**src/rtl/bram_matrix_loader_pkg.sv**
```systemverilog
`default_nettype none
// ============================================================================
// Module      : bram_matrix_loader_pkg
// Description : Types and defaults shared by the matrix loader and the
//               systolic memory controller.
// Revision    : 1.0 - initial release
// ============================================================================
package bram_matrix_loader_pkg;

    localparam int unsigned C_LANES       = 4;
    localparam int unsigned C_LINE_STRIDE = 64;

    typedef logic [63:0] word_t;

    typedef enum logic [1:0] {
        ST_IDLE = 2'd0,
        ST_LOAD = 2'd1,
        ST_DONE = 2'd2
    } loader_state_t;

endpackage : bram_matrix_loader_pkg
`default_nettype wire

```
**src/rtl/bram_matrix_loader_if.sv**
```systemverilog
`default_nettype none
// ============================================================================
// Module      : bram_matrix_loader_if
// Description : Host word stream plus BRAM write port of the matrix loader.
// Revision    : 1.0 - initial release
// ============================================================================
interface bram_matrix_loader_if;
    import bram_matrix_loader_pkg::*;

    logic        s_valid;
    logic        s_ready;
    word_t       s_data;
    logic        s_last;
    logic [31:0] wr_addr;
    word_t       wr_data;
    logic        wr_en;

    // Loader side: consumes the stream, drives the BRAM write port.
    modport slave (
        input  s_valid, s_data, s_last,
        output s_ready, wr_addr, wr_data, wr_en
    );

    // Host side: produces the stream, observes the BRAM write port.
    modport master (
        output s_valid, s_data, s_last,
        input  s_ready, wr_addr, wr_data, wr_en
    );

endinterface : bram_matrix_loader_if
`default_nettype wire

```
**src/rtl/bram_matrix_loader_lane_line_counter.sv**
```systemverilog
`default_nettype none
// ============================================================================
// Module      : lane_line_counter
// Description : Nested lane/line counters with incremental lane-interleaved
//               address generation (no per-beat multiplier).
// Revision    : 1.0 - initial release
// ============================================================================
module lane_line_counter
    import bram_matrix_loader_pkg::*;
#(
    parameter int unsigned LANES       = C_LANES,
    parameter int unsigned LINE_STRIDE = C_LINE_STRIDE
) (
    input  wire logic        clk,
    input  wire logic        rst_n,
    input  wire logic        clear,
    input  wire logic        advance,
    input  wire logic [31:0] base_addr,
    input  wire logic [31:0] lane_stride,
    input  wire logic [10:0] last_line,
    output logic      [31:0] addr,
    output logic             lane_wrap,
    output logic             is_final
);

    localparam int unsigned LANE_W = (LANES > 1) ? $clog2(LANES) : 1;

    logic [LANE_W-1:0] lane_q,      lane_d;
    logic [10:0]       line_q,      line_d;
    logic [31:0]       line_base_q, line_base_d;
    logic [31:0]       lane_off_q,  lane_off_d;

    // line_base carries the latched base so the address is a single add.
    assign addr      = line_base_q + lane_off_q;
    assign lane_wrap = (lane_q == LANE_W'(LANES - 1));
    assign is_final  = lane_wrap && (line_q == last_line);

    always_comb begin
        lane_d      = lane_q;
        line_d      = line_q;
        line_base_d = line_base_q;
        lane_off_d  = lane_off_q;
        if (clear) begin
            lane_d      = '0;
            line_d      = '0;
            line_base_d = base_addr;
            lane_off_d  = '0;
        end else if (advance) begin
            if (lane_wrap) begin
                lane_d      = '0;
                line_d      = line_q + 11'd1;
                line_base_d = line_base_q + 32'(LINE_STRIDE);
                lane_off_d  = '0;
            end else begin
                lane_d      = lane_q + LANE_W'(1);
                lane_off_d  = lane_off_q + lane_stride;
            end
        end
    end

    always_ff @(posedge clk or negedge rst_n) begin
        if (!rst_n) begin
            lane_q      <= '0;
            line_q      <= '0;
            line_base_q <= '0;
            lane_off_q  <= '0;
        end else begin
            lane_q      <= lane_d;
            line_q      <= line_d;
            line_base_q <= line_base_d;
            lane_off_q  <= lane_off_d;
        end
    end

endmodule : lane_line_counter
`default_nettype wire

```
**src/rtl/bram_matrix_loader.sv**
```systemverilog
`default_nettype none
// ============================================================================
// Module      : bram_matrix_loader
// Description : Scatters a 64-bit host word stream into the lane-interleaved
//               matrix BRAM layout and requests calc_init when complete.
// Revision    : 1.0 - initial release
// ============================================================================
module bram_matrix_loader
    import bram_matrix_loader_pkg::*;
#(
    parameter int unsigned LANES       = C_LANES,
    parameter int unsigned LINE_STRIDE = C_LINE_STRIDE
) (
    input  wire logic            clk,
    input  wire logic            rst_n,
    input  wire logic            start,
    input  wire logic [31:0]     base_addr,
    input  wire logic [10:0]     matrix_size,
    input  wire logic            bram_busy,
    bram_matrix_loader_if.slave  bus,
    output logic                 calc_init,
    output logic                 busy,
    output logic                 err_len,
    output logic      [15:0]     words_written
);

    loader_state_t state_q,       state_d;
    logic [10:0]   size_q,        size_d;
    logic [31:0]   lane_stride_q, lane_stride_d;
    logic [31:0]   wr_addr_q,     wr_addr_d;
    word_t         wr_data_q,     wr_data_d;
    logic          wr_en_q,       wr_en_d;
    logic          calc_init_q,   calc_init_d;
    logic          err_len_q,     err_len_d;
    logic [15:0]   words_q,       words_d;

    logic          cnt_clear;
    logic          accept;
    logic [31:0]   beat_addr;
    logic          lane_wrap;
    logic          is_final;

    assign bus.s_ready = (state_q == ST_LOAD) && !bram_busy;
    assign accept      = bus.s_ready && bus.s_valid;
    assign cnt_clear   = (state_q == ST_IDLE) && start;

    lane_line_counter #(
        .LANES       (LANES),
        .LINE_STRIDE (LINE_STRIDE)
    ) u_counter (
        .clk         (clk),
        .rst_n       (rst_n),
        .clear       (cnt_clear),
        .advance     (accept),
        .base_addr   (base_addr),
        .lane_stride (lane_stride_d),
        .last_line   (size_q - 11'd1),
        .addr        (beat_addr),
        .lane_wrap   (lane_wrap),
        .is_final    (is_final)
    );

    always_comb begin
        state_d       = state_q;
        size_d        = size_q;
        lane_stride_d = lane_stride_q;
        wr_addr_d     = wr_addr_q;
        wr_data_d     = wr_data_q;
        wr_en_d       = 1'b0;
        calc_init_d   = 1'b0;
        err_len_d     = 1'b0;
        words_d       = words_q;
        case (state_q)
            ST_IDLE: begin
                if (start) begin
                    size_d        = matrix_size;
                    lane_stride_d = 32'(matrix_size) * 32'(LINE_STRIDE);
                    words_d       = '0;
                    state_d       = (matrix_size == 11'd0) ? ST_DONE : ST_LOAD;
                end
            end
            ST_LOAD: begin
                if (accept) begin
                    wr_en_d   = 1'b1;
                    wr_addr_d = beat_addr;
                    wr_data_d = bus.s_data;
                    words_d   = words_q + 16'd1;
                    if (is_final || bus.s_last) begin
                        // Truncated (s_last early) or unterminated final beat both flag err_len.
                        err_len_d   = is_final ? !bus.s_last : 1'b1;
                        calc_init_d = 1'b1;
                        state_d     = ST_DONE;
                    end
                end
            end
            ST_DONE: begin
                // A load entering DONE has already pulsed; an empty load pulses here.
                if (calc_init_q) begin
                    state_d = ST_IDLE;
                end else begin
                    calc_init_d = 1'b1;
                end
            end
            default: state_d = ST_IDLE;
        endcase
    end

    always_ff @(posedge clk or negedge rst_n) begin
        if (!rst_n) begin
            state_q       <= ST_IDLE;
            size_q        <= '0;
            lane_stride_q <= '0;
            wr_addr_q     <= '0;
            wr_data_q     <= '0;
            wr_en_q       <= 1'b0;
            calc_init_q   <= 1'b0;
            err_len_q     <= 1'b0;
            words_q       <= '0;
        end else begin
            state_q       <= state_d;
            size_q        <= size_d;
            lane_stride_q <= lane_stride_d;
            wr_addr_q     <= wr_addr_d;
            wr_data_q     <= wr_data_d;
            wr_en_q       <= wr_en_d;
            calc_init_q   <= calc_init_d;
            err_len_q     <= err_len_d;
            words_q       <= words_d;
        end
    end

    assign bus.wr_addr    = wr_addr_q;
    assign bus.wr_data    = wr_data_q;
    assign bus.wr_en      = wr_en_q;
    assign calc_init      = calc_init_q;
    assign err_len        = err_len_q;
    assign words_written  = words_q;
    assign busy           = (state_q != ST_IDLE);

endmodule : bram_matrix_loader
`default_nettype wire

```
**src/flat_wrapper.sv**
```systemverilog
// flat-port wrapper written by rule: the top's interface ports become plain ports
module bram_matrix_loader_flat import bram_matrix_loader_pkg::*;
#(
    parameter int unsigned LANES       = C_LANES,
    parameter int unsigned LINE_STRIDE = C_LINE_STRIDE
)
  (clk, rst_n, start, base_addr, matrix_size, bram_busy, calc_init, busy, err_len, words_written, bus_s_valid, bus_s_data, bus_s_last, bus_s_ready, bus_wr_addr, bus_wr_data, bus_wr_en);
  bram_matrix_loader_if bus_i ();
  input  wire logic clk;
  input  wire logic rst_n;
  input  wire logic start;
  input  wire logic [31:0] base_addr;
  input  wire logic [10:0] matrix_size;
  input  wire logic bram_busy;
  output logic calc_init;
  output logic busy;
  output logic err_len;
  output logic      [15:0] words_written;
  input wire logic [$bits(bus_i.s_valid)-1:0] bus_s_valid;
  input wire logic [$bits(bus_i.s_data)-1:0] bus_s_data;
  input wire logic [$bits(bus_i.s_last)-1:0] bus_s_last;
  output wire logic [$bits(bus_i.s_ready)-1:0] bus_s_ready;
  output wire logic [$bits(bus_i.wr_addr)-1:0] bus_wr_addr;
  output wire logic [$bits(bus_i.wr_data)-1:0] bus_wr_data;
  output wire logic [$bits(bus_i.wr_en)-1:0] bus_wr_en;
  assign bus_i.s_valid = bus_s_valid;
  assign bus_i.s_data = bus_s_data;
  assign bus_i.s_last = bus_s_last;
  assign bus_s_ready = bus_i.s_ready;
  assign bus_wr_addr = bus_i.wr_addr;
  assign bus_wr_data = bus_i.wr_data;
  assign bus_wr_en = bus_i.wr_en;
  bram_matrix_loader #(.LANES(LANES), .LINE_STRIDE(LINE_STRIDE)) u_core (.clk(clk), .rst_n(rst_n), .start(start), .base_addr(base_addr), .matrix_size(matrix_size), .bram_busy(bram_busy), .bus(bus_i), .calc_init(calc_init), .busy(busy), .err_len(err_len), .words_written(words_written));
endmodule
```
**config.mk**
```make
export PLATFORM = asap7
export DESIGN_NAME = bram_matrix_loader_flat
export DESIGN_NICKNAME = d
export VERILOG_FILES = /design/src/rtl/bram_matrix_loader_pkg.sv /design/src/rtl/bram_matrix_loader_if.sv /design/src/rtl/bram_matrix_loader_lane_line_counter.sv /design/src/rtl/bram_matrix_loader.sv /design/src/flat_wrapper.sv
export SDC_FILE = /design/constraint.sdc
export NUM_CORES = 1
export LEC_CHECK = 0
export ABC_AREA = 0
export ABC_CLOCK_PERIOD_IN_PS = 524
export BUFFER_PORTS_ARGS = -buffer_cell BUFx2_ASAP7_75t_R
export CORE_MARGIN = 1.5
export CORE_UTILIZATION = 60
export CORNER = TC
export CTS_CLUSTER_DIAMETER = 25
export DETAILED_ROUTE_END_ITERATION = 12
export PLACE_DENSITY_LB_ADDON = 0.2
export SETUP_SLACK_MARGIN = 15.0
export SLEW_MARGIN = 20
export SYNTH_ARGS = -nofsm -noshare
export SYNTH_HDL_FRONTEND = slang
export SYNTH_SLANG_ARGS = --single-unit
```
**constraint.sdc**
```tcl
# times in ps, capacitances in fF
create_clock -name clk -period 524 [get_ports clk]
set_input_delay 26.2 -clock clk [delete_from_list [all_inputs] [get_ports clk]]
set_output_delay 26.2 -clock clk [all_outputs]
set_load 10 [all_outputs]
```
==> impl_metrics.xml, run 1 <==
<?xml version="1.0" encoding="UTF-8"?>
<metrics>
  <group name="power_and_ir_drop">
    <metric name="vdd_drop_max" unit="mV">5.118</metric>
    <metric name="p_leak" unit="nW">232.7</metric>
    <metric name="power_per_cell_area" unit="nW/um^2">11850</metric>
    <metric name="total_power" unit="W">0.003538</metric>
  </group>
  <group name="final_layout">
    <metric name="antenna_diode_count" unit="">0</metric>
    <metric name="stdcell_area" unit="sq um">298.6</metric>
    <metric name="final_layout_net_count" unit="">2697</metric>
    <metric name="post_route_cells_drive_above_1_share" unit="%">43.85</metric>
    <metric name="syn_to_final_growth" unit="%">25.35</metric>
  </group>
  <group name="global_route">
    <metric name="m4_usage" unit="%">4.154</metric>
    <metric name="gr-usage-all-layers" unit="%">14.50</metric>
    <metric name="use_m2" unit="%">33.17</metric>
    <metric name="grt_max_degree" unit="">99</metric>
    <metric name="globalRouteOverflowTotal" unit="">0</metric>
    <metric name="global_route_wire_length_before_repair" unit="mm">10.07</metric>
    <metric name="first_global_vias" unit="">18700</metric>
    <metric name="grt_util_m3" unit="%">30.72</metric>
    <metric name="gr-max-usage-layer" unit="">M2</metric>
  </group>
  <group name="placed_design">
    <metric name="gpl.final_weighted_congestion" unit="">0.6018</metric>
    <metric name="placement.cell_area" unit="sq um">264.2</metric>
    <metric name="portBuffers" unit="">229</metric>
    <metric name="dp.final_hpwl" unit="mm">4.279</metric>
  </group>
  <group name="sta">
    <metric name="unrepaired_setup_endpoints_after_global_routing" unit="">no</metric>
    <metric name="final-max-slew-violation-count" unit="">0</metric>
    <metric name="slew-limit-headroom" unit="%">19.53</metric>
    <metric name="setup_viol_count_final" unit="">0</metric>
    <metric name="timing.final.hold_violations" unit="">0</metric>
    <metric name="final_min_period_over_clock_period" unit="%">96.17</metric>
    <metric name="fmax" unit="MHz">1984</metric>
    <metric name="totalNegativeSetupSlack" unit="ps">0</metric>
    <metric name="finalClockSkew" unit="ps">8.420</metric>
    <metric name="tightestPinTransition" unit="ps">257.5</metric>
    <metric name="period_minus_slack" unit="ps">503.9</metric>
  </group>
  <group name="synth">
    <metric name="yosysSeqAreaShare" unit="%">37.72</metric>
    <metric name="synth.avg_cell_area" unit="sq um">0.1327</metric>
    <metric name="synth_warnings" unit="">1</metric>
    <metric name="async_reset_ff_share" unit="%">100.0</metric>
    <metric name="synthCells" unit="">1795</metric>
    <metric name="combinational_family_with_the_most_area_after_synthesis" unit="">simple AND/OR/NAND/NOR gates</metric>
    <metric name="yosys.area_share.xor_xnor" unit="%">8.685</metric>
    <metric name="yosys_most_used_dff" unit="">DFFASRHQNx1_ASAP7_75t_R</metric>
    <metric name="post_synth_fa_ha_maj_area_fraction" unit="%">2.675</metric>
    <metric name="ys_ff_latch" unit="">237</metric>
    <metric name="mappedNetlistArea" unit="sq um">238.2</metric>
    <metric name="yosys.area_share.simple" unit="%">22.21</metric>
    <metric name="synth-compound-area-share" unit="%">20.63</metric>
    <metric name="ys_types" unit="">42</metric>
  </group>
  <group name="floorplan">
    <metric name="y_dimension_of_the_die" unit="um">22.93</metric>
    <metric name="core_area" unit="sq um">391.7</metric>
    <metric name="initial_utilization" unit="%">60.82</metric>
    <metric name="die_w" unit="um">22.93</metric>
    <metric name="standard_cell_row_count" unit="">73</metric>
    <metric name="io_pins" unit="">230</metric>
    <metric name="die-area" unit="sq um">525.6</metric>
  </group>
  <group name="setup_path">
    <metric name="critical_path.max_stage_delay" unit="ps">77</metric>
    <metric name="endpoint_kind" unit="">register</metric>
    <metric name="cpLargestDelayFamily" unit="">simple AND/OR/NAND/NOR gates</metric>
    <metric name="critical_path_cell_by_cell" unit="">NAND3x1 &gt; BUFx10 &gt; AO221x1 &gt; OR4x1 &gt; OR5x1 &gt; AND2x2 &gt; AOI22x1 &gt; AND3x1 &gt; OR3x1 &gt; AND4x1 &gt; AO221x1</metric>
    <metric name="timing.reg2reg.worst_path_depth" unit="">11</metric>
    <metric name="worst-endpoint-arrival" unit="ps">594</metric>
    <metric name="critical_path_fanouts_max" unit="">56</metric>
    <metric name="worstPathBufferInverterCount" unit="">1</metric>
    <metric name="timing.critical_path.mode_cell" unit="">AO221x1_ASAP7_75t_R</metric>
    <metric name="critical_path_cell_count" unit="">11</metric>
    <metric name="criticalPathCategory" unit="">reg -&gt; reg</metric>
    <metric name="crit_path_top_delay_cell" unit="">DFFASRHQNx1_ASAP7_75t_R</metric>
    <metric name="setup.worst_path.start_class" unit="">register</metric>
    <metric name="worstPathRequired" unit="ps">614</metric>
  </group>
  <group name="min_path">
    <metric name="worstHoldPathType" unit="">in -&gt; reg</metric>
    <metric name="holdPathStages" unit="">6</metric>
  </group>
  <group name="cts">
    <metric name="cts_sinks" unit="">237</metric>
    <metric name="h-tree-depth" unit="">1</metric>
    <metric name="source_to_sink_clock_delay_at_the_later_pin_of_the_worst_skew_pair" unit="ps">107</metric>
    <metric name="cts-root-to-sink-buffers" unit="">3</metric>
    <metric name="cts.root.buffer_cell" unit="">BUFx4_ASAP7_75t_R</metric>
    <metric name="tritoncts" unit="">done</metric>
    <metric name="cts_made_buffers" unit="">28</metric>
    <metric name="path_clk_slew" unit="ps">17</metric>
  </group>
  <group name="detailed_routing">
    <metric name="drt_pre_antenna_iters" unit="">4</metric>
    <metric name="drcViolationCount" unit="">0</metric>
    <metric name="via_count" unit="">20728</metric>
    <metric name="detail_route.vias_per_cell" unit="">7.562</metric>
    <metric name="routed_wirelength" unit="mm">6.549</metric>
    <metric name="wl_per_cell" unit="um">2.389</metric>
    <metric name="drt_iter0_markers" unit="">654</metric>
    <metric name="drtAntennaViolNets" unit="">0</metric>
  </group>
  <group name="run_status">
    <metric name="status" unit="">complete, no violations</metric>
  </group>
  <group name="job">
    <metric name="max_cap_viols" unit="">0</metric>
  </group>
</metrics>
-- layout make-up --
cell class / instances / area [sq um]
multi-input combinational: 1204 / 129.1
fill: 1697 / 93.08
sequential: 237 / 89.84
timing repair buffer: 644 / 48.14
tie: 237 / 10.37
inverter: 231 / 10.10
clock buffer: 41 / 6.430
tap: 146 / 4.257
clock inverter: 1 / 0.3499
-- logic make-up after synthesis --
group                    after synthesis
buffers and inverters                353
flip-flops                           237
AND/OR/NAND/NOR                      582
AO/OA/AOI/OAI                        445
adder cells (fa/ha/maj)               48
other                                  1
XOR/XNOR                             129
-- layer usage --
layer | share of wire, % | wire length [um] | vias to the layer above
M1 | - | - | 7435
M6 | 0 | 0 | 0
M7 | 0 | 0 | -
M3 | 50 | 3275 | 2072
M2 | 31 | 2045 | 10987
M5 | 2.8 | 184 | 2
M4 | 16 | 1043 | 232
-- power breakdown --
part           total, W  switching [W]  internal [W]
Clock          0.000425       0.000192      0.000233
Sequential     0.000927       0.000183      0.000744
Combinational   0.00219        0.00126      0.000921
Total           0.00354        0.00164       0.00190
-- repair_timing --
action,4_1_cts,5_1_grt
setup buffers,0,3
hold buffers,372,1
setup endpoints to repair,0,3
hold endpoints to repair,226,1
-- tightest hold or removal path, delay by kind of cell --
family,cells,cell delay (ps)
compound gates,1,17
buf+inv,4,68
simple gates,1,14
-- cell usage after synthesis (20+ instances only) --
master	number	area share [%]
XNOR2x2_ASAP7_75t_R	84	5.7
NOR2x1_ASAP7_75t_R	55	2.0
AND2x2_ASAP7_75t_R	89	3.3
XOR2x2_ASAP7_75t_R	45	3.0
AO32x1_ASAP7_75t_R	31	1.5
OA21x2_ASAP7_75t_R	84	3.6
NAND2x1_ASAP7_75t_R	61	2.2
AND3x1_ASAP7_75t_R	139	5.1
AND4x1_ASAP7_75t_R	20	0.86
DFFASRHQNx1_ASAP7_75t_R	237	38
OR4x1_ASAP7_75t_R	42	1.8
BUFx2_ASAP7_75t_R	117	3.6
AOI21x1_ASAP7_75t_R	26	1.3
AO21x1_ASAP7_75t_R	182	6.7
OR2x2_ASAP7_75t_R	62	2.3
MAJx2_ASAP7_75t_R	47	2.6
OR3x1_ASAP7_75t_R	89	3.3
OAI21x1_ASAP7_75t_R	48	2.4
INVx1_ASAP7_75t_R	231	4.2
-- sequential cells by signal, indices dropped and copies added (netlist names), 2 cells and up --
signal	flops
u_core.u_counter.line_base_q	32
u_core.lane_stride_q	32
u_core.u_counter.line_q	11
u_core.words_written	16
u_core.u_counter.lane_off_q	32
u_core.bus.wr_addr	32
u_core.bus.wr_data	64
u_core.state_q	2
u_core.u_counter.lane_q	2
u_core.size_q	11
-- per-stage QoR --
stage,setup slack (ps),std cells,utilization (%),hold slack (ps)
final,20.08,2741,76.24,4.842
after global routing,16.72,2741,76.24,-0.7217
after CTS,27.21,2737,76.15,0.03934
after detailed placement,38.57,2323,67.47,43.65
after global placement,44.62,2323,67.47,43.14
after floorplan,41.31,2031,-,5.037
-- cells in the final DEF (no fill, tap or decap), types with 6 or more instances in the layout --
cell type                  n
NAND2x1_ASAP7_75t_R       61
DFFASRHQNx1_ASAP7_75t_R  237
NOR2x1_ASAP7_75t_R        55
AND4x1_ASAP7_75t_R        20
OR5x1_ASAP7_75t_R         14
AO21x1_ASAP7_75t_R       182
BUFx3_ASAP7_75t_R         36
OAI21x1_ASAP7_75t_R       48
XOR2x2_ASAP7_75t_R        45
MAJx2_ASAP7_75t_R         47
AND2x2_ASAP7_75t_R        89
AO31x2_ASAP7_75t_R         9
OA21x2_ASAP7_75t_R        84
XNOR2x2_ASAP7_75t_R       84
AOI22x1_ASAP7_75t_R        6
AO211x2_ASAP7_75t_R        6
AOI21x1_ASAP7_75t_R       26
BUFx2_ASAP7_75t_R        606
OR4x1_ASAP7_75t_R         42
TIEHIx1_ASAP7_75t_R      237
OR3x1_ASAP7_75t_R         89
INVx1_ASAP7_75t_R        231
AND3x1_ASAP7_75t_R       138
BUFx6f_ASAP7_75t_R         6
OR2x2_ASAP7_75t_R         62
OA211x2_ASAP7_75t_R       14
AO32x1_ASAP7_75t_R        31
BUFx8_ASAP7_75t_R         30
AO221x1_ASAP7_75t_R       12
OAI22x1_ASAP7_75t_R       10
NOR3x1_ASAP7_75t_R         6
-- final timing paths --
path	slack (ps)	endpoint	from
worst max-delay path	20	u_core.u_counter.lane_off_q[29]$_DFFE_PN0P_	u_core.state_q[0]$_DFFE_PN0P_
worst min-delay path	5	u_core.bus.wr_data[52]$_DFFE_PN0P_	bus_s_data[52]
worst max register to register	20	u_core.u_counter.lane_off_q[29]$_DFFE_PN0P_	u_core.state_q[0]$_DFFE_PN0P_
worst min register to register	58	u_core.lane_stride_q[31]$_DFF_PN0_	u_core.lane_stride_q[31]$_DFF_PN0_
max in group asynchronous	423	u_core.bus.wr_data[17]$_DFFE_PN0P_	rst_n
min in group asynchronous	16	u_core.bus.wr_data[40]$_DFFE_PN0P_	rst_n
No activity file was read; power rests on OpenSTA's default activity.
==> inputs of run 2 (changes only) <==
--- a/config.mk
+++ b/config.mk
@@ -13,7 +13,7 @@
 export CORNER = TC
 export CTS_CLUSTER_DIAMETER = 25
 export DETAILED_ROUTE_END_ITERATION = 12
-export PLACE_DENSITY_LB_ADDON = 0.2
+export PLACE_DENSITY_LB_ADDON = 0.12
 export SETUP_SLACK_MARGIN = 15.0
 export SLEW_MARGIN = 20
 export SYNTH_ARGS = -nofsm -noshare
==> impl_metrics.xml, run 2 (synthesis results as in run 1) <==
<?xml version="1.0" encoding="UTF-8"?>
<metrics>
  <group name="run_status">
    <metric name="status" unit="">complete, no violations</metric>
  </group>
  <group name="cts">
    <metric name="tritoncts" unit="">done</metric>
    <metric name="source_to_sink_clock_delay_at_the_later_pin_of_the_worst_skew_pair" unit="ps">109</metric>
    <metric name="h-tree-depth" unit="">1</metric>
    <metric name="path_clk_slew" unit="ps">16</metric>
    <metric name="cts-root-to-sink-buffers" unit="">3</metric>
    <metric name="cts_sinks" unit="">237</metric>
    <metric name="cts.root.buffer_cell" unit="">BUFx4_ASAP7_75t_R</metric>
    <metric name="cts_made_buffers" unit="">30</metric>
  </group>
  <group name="floorplan">
    <metric name="die_w" unit="um">22.93</metric>
    <metric name="die-area" unit="sq um">525.6</metric>
    <metric name="initial_utilization" unit="%">60.82</metric>
    <metric name="standard_cell_row_count" unit="">73</metric>
    <metric name="core_area" unit="sq um">391.7</metric>
    <metric name="y_dimension_of_the_die" unit="um">22.93</metric>
    <metric name="io_pins" unit="">230</metric>
  </group>
  <group name="power_and_ir_drop">
    <metric name="p_leak" unit="nW">236.9</metric>
    <metric name="power_per_cell_area" unit="nW/um^2">11970</metric>
    <metric name="vdd_drop_max" unit="mV">5.249</metric>
  </group>
  <group name="sta">
    <metric name="totalNegativeSetupSlack" unit="ps">0</metric>
    <metric name="fmax" unit="MHz">2030</metric>
    <metric name="slew-limit-headroom" unit="%">32.83</metric>
    <metric name="final-max-slew-violation-count" unit="">0</metric>
    <metric name="tightestPinTransition" unit="ps">214.9</metric>
    <metric name="setup_viol_count_final" unit="">0</metric>
    <metric name="period_minus_slack" unit="ps">492.5</metric>
    <metric name="finalClockSkew" unit="ps">11.77</metric>
    <metric name="final_min_period_over_clock_period" unit="%">93.99</metric>
    <metric name="unrepaired_setup_endpoints_after_global_routing" unit="">no</metric>
    <metric name="timing.final.hold_violations" unit="">0</metric>
  </group>
  <group name="final_layout">
    <metric name="post_route_cells_drive_above_1_share" unit="%">44.12</metric>
    <metric name="regArea" unit="sq um">89.84</metric>
    <metric name="syn_to_final_growth" unit="%">26.40</metric>
    <metric name="area_of_the_multi_input_gates" unit="sq um">129.1</metric>
    <metric name="layout_common_cells" unit="">BUFx2_ASAP7_75t_R, DFFASRHQNx1_ASAP7_75t_R, TIEHIx1_ASAP7_75t_R</metric>
    <metric name="largest_register_ff_count" unit="">64</metric>
    <metric name="layout_commonest_cell" unit="">BUFx2_ASAP7_75t_R</metric>
    <metric name="antenna_diode_count" unit="">0</metric>
    <metric name="final_layout_net_count" unit="">2700</metric>
    <metric name="post_layout_nonfiller_instances" unit="">2755</metric>
    <metric name="number_of_fill_cells_in_the_layout" unit="">1687</metric>
  </group>
  <group name="setup_path">
    <metric name="criticalPathCategory" unit="">reg -&gt; reg</metric>
    <metric name="worst-endpoint-arrival" unit="ps">581</metric>
    <metric name="endpoint_kind" unit="">register</metric>
    <metric name="worstPathRequired" unit="ps">613</metric>
    <metric name="setup.worst_path.start_class" unit="">register</metric>
    <metric name="critical_path_fanouts_max" unit="">4</metric>
  </group>
  <group name="job">
    <metric name="max_cap_viols" unit="">0</metric>
  </group>
  <group name="global_route">
    <metric name="globalRouteOverflowTotal" unit="">0</metric>
    <metric name="first_global_vias" unit="">18785</metric>
    <metric name="grt_max_degree" unit="">105</metric>
    <metric name="gr-usage-all-layers" unit="%">14.52</metric>
    <metric name="global_route_wire_length_before_repair" unit="mm">10.09</metric>
  </group>
  <group name="placed_design">
    <metric name="dp.final_hpwl" unit="mm">4.272</metric>
    <metric name="dpl.cell_count" unit="">2327</metric>
    <metric name="portBuffers" unit="">229</metric>
    <metric name="gpl.final_weighted_congestion" unit="">0.5983</metric>
  </group>
  <group name="detailed_routing">
    <metric name="drcViolationCount" unit="">0</metric>
    <metric name="drt_iter0_markers" unit="">716</metric>
    <metric name="detail_route.vias_per_cell" unit="">7.595</metric>
    <metric name="via_count" unit="">20923</metric>
    <metric name="topRoutingLayerUsed" unit="">M7</metric>
    <metric name="routedLengthm2" unit="mm">2.086</metric>
    <metric name="drtAntennaViolNets" unit="">0</metric>
    <metric name="m4RoutedLength" unit="mm">1.014</metric>
    <metric name="routed_wirelength" unit="mm">6.647</metric>
    <metric name="wl_m3" unit="mm">3.338</metric>
    <metric name="wl_per_cell" unit="um">2.413</metric>
    <metric name="drt_pre_antenna_iters" unit="">6</metric>
  </group>
  <group name="min_path">
    <metric name="worstHoldPathType" unit="">in -&gt; reg</metric>
  </group>
</metrics>
## run 2: critical path: stages (launching register included)
cell,delay (ps)
DFFASRHQNx1_ASAP7_75t_R,67
OR4x1_ASAP7_75t_R,49
OR5x1_ASAP7_75t_R,55
OR5x1_ASAP7_75t_R,64
OR3x1_ASAP7_75t_R,45
OR3x1_ASAP7_75t_R,40
OR2x2_ASAP7_75t_R,33
OR4x1_ASAP7_75t_R,42
NAND2x1_ASAP7_75t_R,13
AO32x1_ASAP7_75t_R,27
AO21x1_ASAP7_75t_R,18
BUFx2_ASAP7_75t_R,19
## run 2: report_power, final
part	total (W)	switching (W)	internal, W
clock	0.000502	0.000202	0.000300
combinational	0.00218	0.00127	0.000914
sequential	0.000922	0.000178	0.000744
## run 2: stage by stage
| step | utilization [%] | cell area (sq um) | power, W | hold slack, ps | setup slack, ps |
|---|---|---|---|---|---|
| after floorplan | - | 248.5 | 0.002646 | 5.037 | 41.31 |
| after global placement | 67.60 | 264.8 | 0.002936 | 48.67 | 47.15 |
| after detailed placement | 67.60 | 264.8 | 0.002957 | 49.31 | 40.27 |
| after CTS | 76.46 | 299.5 | 0.003542 | 0.02093 | 28.45 |
| after global routing | 76.87 | 301.1 | 0.003703 | -0.8710 | 22.31 |
| final | 76.87 | 301.1 | 0.003605 | 2.805 | 31.48 |
## run 2: path summary, 6_finish.rpt
check,start,endpoint,slack (ps),cells after the start
max,u_core.u_counter.line_base_q[9]$_DFFE_PN0P_,u_core.u_counter.line_base_q[30]$_DFFE_PN0P_,31,11
min,bus_s_data[43],u_core.bus.wr_data[43]$_DFFE_PN0P_,3,6
max reg2reg,u_core.u_counter.line_base_q[9]$_DFFE_PN0P_,u_core.u_counter.line_base_q[30]$_DFFE_PN0P_,31,11
min reg2reg,u_core.lane_stride_q[31]$_DFF_PN0_,u_core.lane_stride_q[31]$_DFF_PN0_,60,1
max in group asynchronous,rst_n,u_core.lane_stride_q[22]$_DFF_PN0_,379,8
min in group asynchronous,rst_n,u_core.bus.wr_data[47]$_DFFE_PN0P_,19,7
## run 2: timing repair
| action | in CTS | in global routing |
|---|---|---|
| hold buffers | 358 | 12 |
| setup endpoints to repair | 0 | 1 |
| endpoints found under the hold margin | 221 | 12 |
| setup buffers | 0 | 1 |
## run 2: area by class of cell
class,instances,area share [%]
multi-input cells,1204,42.87
flip-flops and latches,237,29.84
repair buffers,645,16.25
tie cells,237,3.443
inverters,231,3.356
clock buffers,52,2.750
well taps,146,1.414
clock inverters,3,0.07748
## run 2: layer usage
| metal | vias to the layer above | track usage [%] |
|---|---|---|
| M7 | - | 0.05320 |
| M6 | 2 | 0 |
| M5 | 8 | 2.499 |
| M4 | 227 | 3.914 |
| M3 | 2081 | 30.90 |
| M2 | 11153 | 33.30 |
| M1 | 7452 | - |
